--- config.mk ---
export PLATFORM = ihp-sg13g2
export DESIGN_NAME = dpd_phase_err
export DESIGN_NICKNAME = d
export VERILOG_FILES = /design/src/rtl/dpll_pkg.sv /design/src/rtl/dpll_sat.sv /design/src/rtl/dpd_phase_err.sv
export SDC_FILE = /design/constraint.sdc
export NUM_CORES = 1
export LEC_CHECK = 0
export BUFFER_PORTS_ARGS = -buffer_cell sg13g2_buf_2
export CAP_MARGIN = 15
export CORE_MARGIN = 25
export CORE_UTILIZATION = 25
export DETAILED_ROUTE_END_ITERATION = 10
export SKIP_LAST_GASP = 1
export SYNTH_ARGS = -nofsm -noshare
export SYNTH_HDL_FRONTEND = slang
export SYNTH_SLANG_ARGS = --single-unit
export TNS_END_PERCENT = 10
--- constraint.sdc ---
create_clock -name clk -period 8.2 [get_ports clk]
set_clock_uncertainty 0.1 [all_clocks]
set_input_delay 1.23 -clock clk [delete_from_list [all_inputs] [get_ports clk]]
set_output_delay 1.23 -clock clk [all_outputs]
set_load 0.02 [all_outputs]
--- src/rtl/dpll_pkg.sv ---
// Shared DPLL definitions: phase-error format limits and the
// phase detector FSM states, used by the detector and loop filter.
package dpll_pkg;

    localparam int DPD_W     = 20;
    localparam int FRAC_W    = 11;
    localparam int DLF_OUT_W = 16;

    localparam int DPD_MAX = 524287;
    localparam int DPD_MIN = -524288;

    typedef enum logic [1:0] {
        IDLE,
        ALIGN,
        TRACK
    } dpd_state_t;

endpackage

--- src/rtl/dpll_sat.sv ---
// Generic signed saturator: clamps a wide signed value into OUT_W bits.
// Ports: din (IN_W signed), dout (OUT_W signed), clip (1 = value clamped).
module dpll_sat #(
    parameter int IN_W  = 27,
    parameter int OUT_W = 20
) (
    input  logic signed [IN_W-1:0]  din,
    output logic signed [OUT_W-1:0] dout,
    output logic                    clip
);

    localparam logic signed [OUT_W-1:0] OMAX = {1'b0, {(OUT_W-1){1'b1}}};
    localparam logic signed [OUT_W-1:0] OMIN = {1'b1, {(OUT_W-1){1'b0}}};

    // Value fits iff every bit from the output sign bit upward matches.
    logic [IN_W-OUT_W:0] hi_bits;

    assign hi_bits = din[IN_W-1:OUT_W-1];

    always_comb begin
        clip = !((&hi_bits) || !(|hi_bits));
        dout = din[OUT_W-1:0];
        if (clip) begin
            dout = din[IN_W-1] ? OMIN : OMAX;
        end
    end

endmodule

--- src/rtl/dpd_phase_err.sv ---
// Digital phase detector: reference phase accumulator minus sampled
// variable phase {dco_cnt, tdc_frac}, saturated to signed 9.11.
// Ports: clk, rst (sync, high), enable, fcw, dco_cnt, tdc_frac,
// tdc_valid in; dpd_out, dpd_valid, dpd_sat, lock out.
module dpd_phase_err
    import dpll_pkg::*;
#(
    parameter int CNT_W    = 16,
    parameter int LOCK_THR = 64,
    parameter int LOCK_N   = 16
) (
    input  logic                    clk,
    input  logic                    rst,
    input  logic                    enable,
    input  logic [19:0]             fcw,
    input  logic [CNT_W-1:0]        dco_cnt,
    input  logic [FRAC_W-1:0]       tdc_frac,
    input  logic                    tdc_valid,
    output logic signed [DPD_W-1:0] dpd_out,
    output logic                    dpd_valid,
    output logic                    dpd_sat,
    output logic                    lock
);

    localparam int PHASE_W = CNT_W + FRAC_W;
    localparam int LCW     = $clog2(LOCK_N + 1);

    dpd_state_t state, state_nx;

    logic [PHASE_W-1:0]        ref_ph;
    logic [PHASE_W-1:0]        r_v;
    logic [PHASE_W-1:0]        ref_adv;
    logic signed [PHASE_W-1:0] err_raw;
    logic                      v1;
    logic signed [DPD_W-1:0]   sat_out;
    logic                      sat_clip;
    logic [DPD_W:0]            err_ext;
    logic [DPD_W:0]            err_abs;
    logic                      in_win;
    logic [LCW-1:0]            lock_cnt;

    assign r_v     = {dco_cnt, tdc_frac};
    assign ref_adv = ref_ph + PHASE_W'(fcw);

    always_comb begin
        state_nx = state;
        case (state)
            IDLE:    if (enable) state_nx = ALIGN;
            ALIGN:   if (tdc_valid) state_nx = TRACK;
            TRACK:   state_nx = TRACK;
            default: state_nx = IDLE;
        endcase
        if (!enable) begin
            state_nx = IDLE;
        end
    end

    always_ff @(posedge clk) begin
        if (rst) begin
            state <= IDLE;
        end else begin
            state <= state_nx;
        end
    end

    // Stage 1: reference accumulator and raw modular phase difference.
    always_ff @(posedge clk) begin
        if (rst || !enable) begin
            ref_ph  <= '0;
            err_raw <= '0;
            v1      <= 1'b0;
        end else begin
            v1 <= 1'b0;
            case (state)
                ALIGN: begin
                    if (tdc_valid) ref_ph <= r_v;
                end
                TRACK: begin
                    ref_ph <= ref_adv;
                    if (tdc_valid) begin
                        err_raw <= ref_adv - r_v;
                        v1      <= 1'b1;
                    end
                end
                default: ;
            endcase
        end
    end

    dpll_sat #(
        .IN_W  (PHASE_W),
        .OUT_W (DPD_W)
    ) u_sat (
        .din  (err_raw),
        .dout (sat_out),
        .clip (sat_clip)
    );

    // Magnitude in one extra bit so the most negative value cannot wrap.
    assign err_ext = {sat_out[DPD_W-1], sat_out};
    assign err_abs = err_ext[DPD_W] ? (~err_ext + 1'b1) : err_ext;
    assign in_win  = !sat_clip && (err_abs <= (DPD_W+1)'(LOCK_THR));

    // Stage 2: output register and lock qualification.
    always_ff @(posedge clk) begin
        if (rst || !enable) begin
            dpd_out   <= '0;
            dpd_valid <= 1'b0;
            dpd_sat   <= 1'b0;
            lock      <= 1'b0;
            lock_cnt  <= '0;
        end else begin
            dpd_valid <= v1;
            if (v1) begin
                dpd_out <= sat_out;
                dpd_sat <= sat_clip;
                if (in_win) begin
                    if (lock_cnt != LCW'(LOCK_N)) begin
                        lock_cnt <= lock_cnt + 1'b1;
                    end
                    if (lock_cnt >= LCW'(LOCK_N - 1)) begin
                        lock <= 1'b1;
                    end
                end else begin
                    lock_cnt <= '0;
                    lock     <= 1'b0;
                end
            end
        end
    end

endmodule

Yosys cells after proc, flatten, opt, wreduce, memory -nomap -nowiden
Cells that the tools add are included.
{ "totals": {"in_bits": 51, "reg_bits": 85} }
{ "classes": {"order_cmp": 2, "n_mux": 12, "addsub": 4, "n_eq_ne": 6, "n_reduce_logical": 16, "bitwise": 3} }
{ "ops": {"columns": ["op", "n"], "rows": [
  ["$pmux 27 s2", 1],
  ["$mux 20", 2],
  ["$add 27x20->27", 1],
  ["$mux 27", 1],
  ["$sub 27x27->27", 1],
  ["$add 21x1->21 const B", 1],
  ["$le 21x7->1 const B", 1],
  ["$mux 21", 1],
  ["$not 21->21", 1],
  ["$mux 5", 2],
  ["$reduce_and 2->1", 4],
  ["$reduce_and 8->1", 1],
  ["$reduce_or 8->1", 1],
  ["$pmux 2 s3", 1],
  ["$add 5x1->5 const B", 1],
  ["$ge 5x4->1 const B", 1],
  ["$ne 5x5->1 const B", 1],
  ["$ne 2x1->1 const B", 2],
  ["$reduce_or 2->1", 2],
  ["$logic_not 1->1", 3],
  ["$mux 1", 3],
  ["$eq 2x1->1 const B", 1],
  ["$eq 2x2->1 const B", 1],
  ["$logic_not 2->1", 1],
  ["6 further kinds", 8]
]} }

Depth between registers and ports, before layout
Gate-level depths: netlist (run 1).
{ "logic_depth": {"word_depth": 11, "ltp_mapped": 28} }

Modules after synthesis
A second synthesis (run 1) with hierarchy kept.
{ "unflattened": {"hier_cells": 1149, "area_unflattened_um2": 14401.3} }
{ "by_module_without_submodules": {"columns": ["mod", "cells_each", "area_per_inst_um2", "instances"], "rows": [
  ["dpd_phase_err", 1100, 13920.5, 1],
  ["dpll_sat", 49, 480.8, 1]
]} }

Worst setup path after synthesis (run 1)
OpenSTA, ideal clock, no wires.
{ "synth_path": {"kind": "input -> register", "from": "input fcw[0]", "to": "register err_raw[25]", "cell_stages": 27, "n_path_buf": 7, "setup_time_ns": 0.135, "t_arrival_ns": 4.390, "required_time_ns": 7.965, "slack_ns": 3.575, "cell_sequence": "buf_8 a22oi_1 or2_2 a221oi_1 buf_4 nand3_1 xnor2_1 nor2_1 or4_1 a21o_1 buf_4 a221oi_1 nand4_1 a21oi_1 nor4_2 a221oi_1 buf_4 a221oi_1 buf_4 and3_2 or4_1 buf_4 and2_1 buf_4 a221oi_1 nor3_2 nor4_2"} }
{ "synth_via": {"elab_chain_len": 2} }
{ "synth_lines": {"columns": ["item", "line_no", "source"], "rows": [
  ["from (decl)", "dpd_phase_err.sv:15", "input logic [19:0] fcw,"],
  ["$add 27x20->27", "dpd_phase_err.sv:43", "assign ref_adv = ref_ph + PHASE_W'(fcw);"],
  ["$sub 27x27->27", "dpd_phase_err.sv:81", "err_raw <= ref_adv - r_v;"],
  ["to (signal assigned)", "dpd_phase_err.sv:81", null],
  ["to (decl)", "dpd_phase_err.sv:33", "logic signed [PHASE_W-1:0] err_raw;"]
]} }
No other way between the ends.
A chain may end at the register's enable or synchronous reset.

Final worst setup path (run 1)
{ "layout_path": {"from": "input fcw[3]", "to": "register err_raw[25]"} }
The elaborated chain is that of the path after synthesis.

==> metrics.csv, run 1 <==
stage,metric,value,unit
worst_hold_path,worstHoldEndpoint,dpd_out[19],
global_routing,grt_pass1_wl,46100,um
worst_setup_path,critical_path.top_delay_family,simple AND/OR/NAND/NOR gates,
route,wl_metal4,989,um
worst_setup_path,r2r_cells,19,
floorplan,coreArea,52300,um^2
floorplan,die-area,79000,um^2
worst_setup_path,cp_slowest_cell,nand4_1,
worst_setup_path,start_kind,input pin,
timing,period_minus_slack,5.30,ns
route,dr.first_iter.drc_count,350,
global_routing,grt_max_degree,17,
cells_and_area,diodes,0,
route,viasPerCell,6.18,
global_routing,grt_usage,0.0484,
placed_design,dp_cells,1152,
clock_tree,cts_sinks,85,
job,drv_cap,0,
clock_tree,postCtsSetupRepairBufs,0,
placed_design,dp_hpwl,23600,um
clock_tree,clk_pin_slew,0.03,ns
route,firstDrtPassIters,5,
timing,setup_tns,0,ns
clock_tree,clock_latency,0.30,ns
route,top_layer,Metal5,
cells_and_area,fillers,3648,
route,wl_metal3,13100,um
worst_hold_path,holdPathStages,2,
floorplan,die_w,281,um
timing,fmax,0.189,GHz
worst_setup_path,critical_path_arrival,5.37,ns
floorplan,initial_core_util,0.256,
yosys,ys.flop_type,dfrbpq_1,
worst_setup_path,reg2reg_from,ref_ph[0],
route,ant_nets,0,
clock_tree,htreeDepth,4,
yosys,syn-cell-area,13400,um^2
floorplan,fp.dieH,281,um
cells_and_area,finalNonFillerCells,1180,
route,wl,29300,um
global_routing,antenna_found_initial,0,
power,leakagePower,2370,nW
yosys,yosysWarnings,1,
timing,slew-limit-headroom,0.770,
cells_and_area,area_growth_syn_to_layout,11.8,%
worst_hold_path,worstHoldStart,dpd_out[19],
worst_setup_path,worstPathRequired,8.27,ns
cells_and_area,drive_gt1_frac,0.0890,
worst_setup_path,crit_chain,buf_2 -> buf_1 -> nor2_1 -> or2_1 -> a221oi_1 -> nand4_1 -> nand3_1 -> xnor2_1 -> nor4_1 -> nor3_1 -> nand4_1 -> a21oi_1 -> nor4_2 -> a221oi_1 -> a221oi_1 -> nand4_1 -> nand4_1 -> and2_1 -> a221oi_1 -> nor3_2 -> nor4_2,
worst_setup_path,critical_path.endpoint_type,flip-flop,
power,powerDensity,76.8,nW/um^2
power,ir_drop,0.00133,V
clock_tree,numCtsBuffers,17,
clock_tree,root_buffer,buf_8,
worst_setup_path,rr_endpoint,err_raw[25],
timing,fin_crit_sh,0.647,
worst_setup_path,cp.buffers_inverters,2,
placed_design,portBuffers,73,
worst_setup_path,worst-r2r-setup-slack,3.71,ns
outcome,status,"complete, but fails checks",
cells_and_area,fin_nets,1222,
timing,worstMarginPinSlew,0.577,ns
route,drc,0,
clock_tree,cts_resized,0,
worst_setup_path,crit_fanout,8,
clock_tree,ctsHoldBuffers,0,
worst_hold_path,min_path_type,reg2reg,
global_routing,grt-ovfl-total,0,
placed_design,place_congestion,0.490,
timing,slew_viol_final,0,
yosys,synth_seq_cells,85,
clock_tree,clockBufferDepth,2,
worst_setup_path,crit_type,in2reg,
timing,drv_fanout,1,
floorplan,pin_count,74,
yosys,ys_types,36,
timing,rsz0062_at_grt,no,
floorplan,row_count,60,
clock_tree,cts_tree,built,
timing,setup_viol,0,
yosys,synth_cells,1042,
yosys,avgSynthCellArea,12.8,um^2
route,wl_metal2,15200,um
route,wl_per_cell,24.8,um
yosys,ys_seq_area_frac,0.312,
outcome,violations,max-fanout violations,
route,route.vias.total,7292,
global_routing,grt_pass1_vias,7100,
timing,hold_viol,0,
worst_setup_path,slowest_delay,0.46,ns
floorplan,tapCellCount,0,
## flip-flops by register name, indices dropped and copies added (netlist names)
| name | cells |
|---|---|
| err_raw | 27 |
| lock_cnt | 5 |
| dpd_sat | 1 |
| state | 2 |
| dpd_valid | 1 |
| v1 | 1 |
| lock | 1 |
| dpd_out | 20 |
| ref_ph | 27 |
## through the flow
step                       util  hold slack (ns)  total power, W  worst slack (ns)  area (um^2)
after global placement    0.270            0.185        0.000706              2.86        14100
final                     0.286            0.204         0.00115              2.90        14900
after floorplan               -            0.169        0.000680              3.57        14000
after global routing      0.286            0.222         0.00119              2.51        14900
after detailed placement  0.270            0.198        0.000709              2.67        14100
after CTS                 0.286            0.208         0.00116              2.98        14900
## how the worst max path moves through the flow
stage          startpoint     endpoint  slack (ns)  cells after the start
2_1_floorplan      fcw[0]  err_raw[25]        3.57                     27
3_3_place_gp       fcw[3]  err_raw[25]        2.86                     21
3_5_place_dp       fcw[3]  err_raw[25]        2.67                     22
4_1_cts            fcw[3]  err_raw[25]        2.98                     22
5_1_grt            fcw[3]  err_raw[25]        2.51                     21
6_report           fcw[3]  err_raw[25]        2.90                     21
## report_power, final
part / total [W] / internal, W / switching [W]
clock: 0.000443 / 0.000296 / 0.000144
sequential: 0.000567 / 0.000565 / 0.00000238
combinational: 0.000137 / 0.0000526 / 0.0000847
total: 0.00115 / 0.000914 / 0.000231
## layout make-up
type,count,area (um^2),area share
tie cells,85,617,0.0413
flip-flops and latches,85,4160,0.279
multi-input cells,819,8090,0.542
clock inverters,11,59.9,0.00401
clock buffers,17,749,0.0502
repair buffers,127,1050,0.0706
inverters,36,196,0.0131
## tightest hold or removal path, stage by stage (launching register included)
cell and delay (ns):
dfrbpq_1 0.17, nand2b_1 0.04, a21oi_1 0.05
## cells in the final DEF, fill, tap and decap left out, types with 34 or more instances in the layout
cell type	n
a22oi_1	35
inv_1	47
dfrbpq_1	85
nand2_1	96
nor2_1	139
nand3_1	34
buf_1	54
tiehi	85
xnor2_1	74
and2_1	35
buf_2	73
o21ai_1	84
a21oi_1	107
nor3_1	36
## Yosys cell counts, drive strengths merged, types with 22 or more instances
library cell / count / area [um^2]
inv: 36 / 196
a21oi: 109 / 1000
xnor2: 74 / 1070
and2: 35 / 318
a22oi: 35 / 380
nor3: 40 / 392
o21ai: 84 / 762
xor2: 23 / 334
nor2: 140 / 1020
dfrbpq: 85 / 4160
buf: 101 / 893
nand3: 34 / 308
nand2: 96 / 697
a221oi: 22 / 319
## layer usage
layer | global-route usage | up-vias
Metal3 | 0.0777 | 196
Metal4 | 0.000160 | 2
Metal1 | - | 3819
Metal5 | 0 | -
Metal2 | 0.120 | 3275
## logic make-up (layout without fill, tap and decap cells)
logic type | count (synthesis) | in the layout | synth area share
AOI/OAI and AO/OA | 264 | 264 | 0.198
xor gates and xnor gates | 97 | 97 | 0.105
buffers and inverters | 137 | 191 | 0.0815
DFF | 85 | 85 | 0.312
muxes | 3 | 3 | 0.00408
other | 1 | 85 | 0.000544
and+or+nand+nor | 455 | 455 | 0.299
(Power assumes the default switching activity.)
==> inputs of run 2 (changes only) <==
clock period = 4.6 ns   (was 8.2 ns; I/O delays follow)
==> metrics.csv, run 2 (synthesis results as in run 1) <==
stage,metric,value,unit,change
timing,drv_fanout,1,,unchanged
worst_hold_path,worstHoldStart,state[1],,
worst_hold_path,holdPathStages,1,,-1
route,wl,29200,um,-0.39%
cells_and_area,final_area,15100,um^2,+0.90%
worst_setup_path,crit_type,in2reg,,
worst_setup_path,start_kind,input pin,,
global_routing,grt_pass1_vias,7144,,+0.62%
global_routing,grt_usage,0.0478,,-0.000556
timing,setup_viol,0,,unchanged
worst_hold_path,worstHoldEndpoint,state[0],,
route,viasPerCell,6.09,,-1.5%
placed_design,place_congestion,0.490,,about the same
clock_tree,numCtsBuffers,17,,unchanged
timing,slew-limit-headroom,0.791,,+0.0207
cells_and_area,diodes,0,,unchanged
power,ir_drop,0.00260,V,+95%
cells_and_area,area_growth_syn_to_layout,12.8,%,
timing,worstMarginPinSlew,0.525,ns,-0.0520 ns
clock_tree,ctsHoldBuffers,0,,unchanged
outcome,violations,max-fanout violations,,
timing,hold_viol,0,,unchanged
floorplan,pin_count,74,,unchanged
clock_tree,cts_sinks,85,,unchanged
cells_and_area,finalNonFillerCells,1198,,+1.5%
worst_setup_path,critical_path.endpoint_type,flip-flop,,
worst_setup_path,critical_path_arrival,4.36,ns,-1.01 ns
worst_hold_path,min_path_type,reg2reg,,
clock_tree,postCtsSetupRepairBufs,0,,unchanged
clock_tree,cts_resized,0,,unchanged
floorplan,initial_core_util,0.256,,unchanged
route,wl_metal4,694,um,-30%
timing,rsz0062_at_grt,no,,
global_routing,antenna_found_initial,0,,unchanged
cells_and_area,mostFrequentLayoutCells,"139 x nor2_1, 107 x a21oi_1, 96 x nand2_1",,
clock_tree,cts_tree,built,,
route,drc,0,,unchanged
cells_and_area,final_common_cell,nor2_1,,
floorplan,row_count,60,,unchanged
placed_design,dp_cells,1165,,+1.1%
route,dr.first_iter.drc_count,308,,-12%
power,powerDensity,136,nW/um^2,+77%
route,ant_nets,0,,unchanged
floorplan,die_w,281,um,unchanged
job,drv_cap,0,,unchanged
global_routing,grt-ovfl-total,0,,unchanged
worst_setup_path,crit_fanout,7,,-1
worst_setup_path,reg2reg_from,ref_ph[3],,
route,wl_per_cell,24.4,um,-1.9%
timing,fin_crit_sh,0.933,,
placed_design,dpl_cell_area,14200,um^2,+0.67%
route,wl_metal3,13200,um,+1.0%
floorplan,tapCellCount,0,,unchanged
route,wl_metal2,15300,um,+0.30%
worst_setup_path,worstPathRequired,4.67,ns,-3.60 ns
worst_setup_path,rr_endpoint,err_raw[25],,
floorplan,coreArea,52300,um^2,unchanged
cells_and_area,fin_nets,1240,,+1.5%
clock_tree,clock_latency,0.30,ns,about the same
floorplan,die-area,79000,um^2,unchanged
clock_tree,htreeDepth,4,,unchanged
global_routing,grt_pass1_wl,45600,um,-1.2%
placed_design,dp_hpwl,23700,um,+0.37%
timing,period_minus_slack,4.29,ns,
timing,slew_viol_final,0,,unchanged
power,leakagePower,2370,nW,-0.23%
clock_tree,root_buffer,buf_8,,
clock_tree,clockBufferDepth,2,,unchanged
cells_and_area,drive_gt1_frac,0.0893,,+0.000332
floorplan,fp.dieH,281,um,unchanged
placed_design,portBuffers,73,,unchanged
route,firstDrtPassIters,4,,-1
route,route.vias.total,7294,,+0.027%
worst_setup_path,r2r_cells,23,,+4
worst_setup_path,worst-r2r-setup-slack,0.44,ns,-3.27 ns
timing,fmax,0.233,GHz,
clock_tree,clk_pin_slew,0.03,ns,about the same
outcome,status,"complete, but fails checks",,
cells_and_area,top_regs,"err_raw (27), ref_ph (27), dpd_out (20)",,
global_routing,grt_max_degree,17,,unchanged
-- run 2: routing by layer --
layer,track usage,up-vias,share of wire
Metal3,0.0784,141,0.45
Metal1,-,3845,-
Metal2,0.116,3306,0.52
Metal5,0,-,0.00010
Metal4,0.000906,2,0.024
-- run 2: worst max path at each step --
stage,start,end,slack (ns),depth (start not counted)
2_1_floorplan,fcw[0],err_raw[25],0.51,27
3_3_place_gp,fcw[0],err_raw[25],0.10,24
3_5_place_dp,fcw[0],err_raw[25],-0.03,22
4_1_cts,fcw[0],err_raw[25],0.31,22
5_1_grt,fcw[0],err_raw[25],0.06,25
6_report,fcw[0],err_raw[25],0.31,23
-- run 2: critical path, cell delays in order --
cell and delay (ns):
buf_2 0.10, a22oi_1 0.10, or2_2 0.18, a221oi_1 0.14, buf_2 0.14, nand3_1 0.15
xnor2_1 0.26, nor2_1 0.09, or4_1 0.19, a21o_1 0.15, a221oi_1 0.19, nand4_1 0.26
a21oi_1 0.16, nor4_2 0.09, a221oi_1 0.18, buf_1 0.16, o21ai_1 0.17, and3_2 0.14
or4_1 0.27, and2_1 0.15, a221oi_1 0.19, nor3_2 0.07, nor4_2 0.13
-- run 2: cell type report --
type	count	area, um^2
clock buffer	17	749
clock inverter	11	59.9
fill	3625	37200
inverter	36	196
multi-input combinational	819	8090
sequential	85	4160
tie	85	617
timing repair buffer	145	1190
-- run 2: per-stage QoR --
| step | total power [W] | util | setup slack [ns] | hold WS, ns | setup TNS [ns] |
|---|---|---|---|---|---|
| after floorplan | 0.00121 | - | 0.515 | 0.169 | 0 |
| after global placement | 0.00126 | 0.272 | 0.102 | 0.177 | 0 |
| after detailed placement | 0.00127 | 0.272 | -0.0339 | 0.186 | -0.0339 |
| after CTS | 0.00206 | 0.288 | 0.308 | 0.198 | 0 |
| after global routing | 0.00212 | 0.288 | 0.0599 | 0.211 | 0 |
| final | 0.00205 | 0.288 | 0.308 | 0.196 | 0 |
-- run 2: where the power goes --
part	internal, W	switching [W]
logic	0.0000963	0.000153
registers	0.00101	0.00000416
clock network	0.000528	0.000256
total	0.00163	0.000413
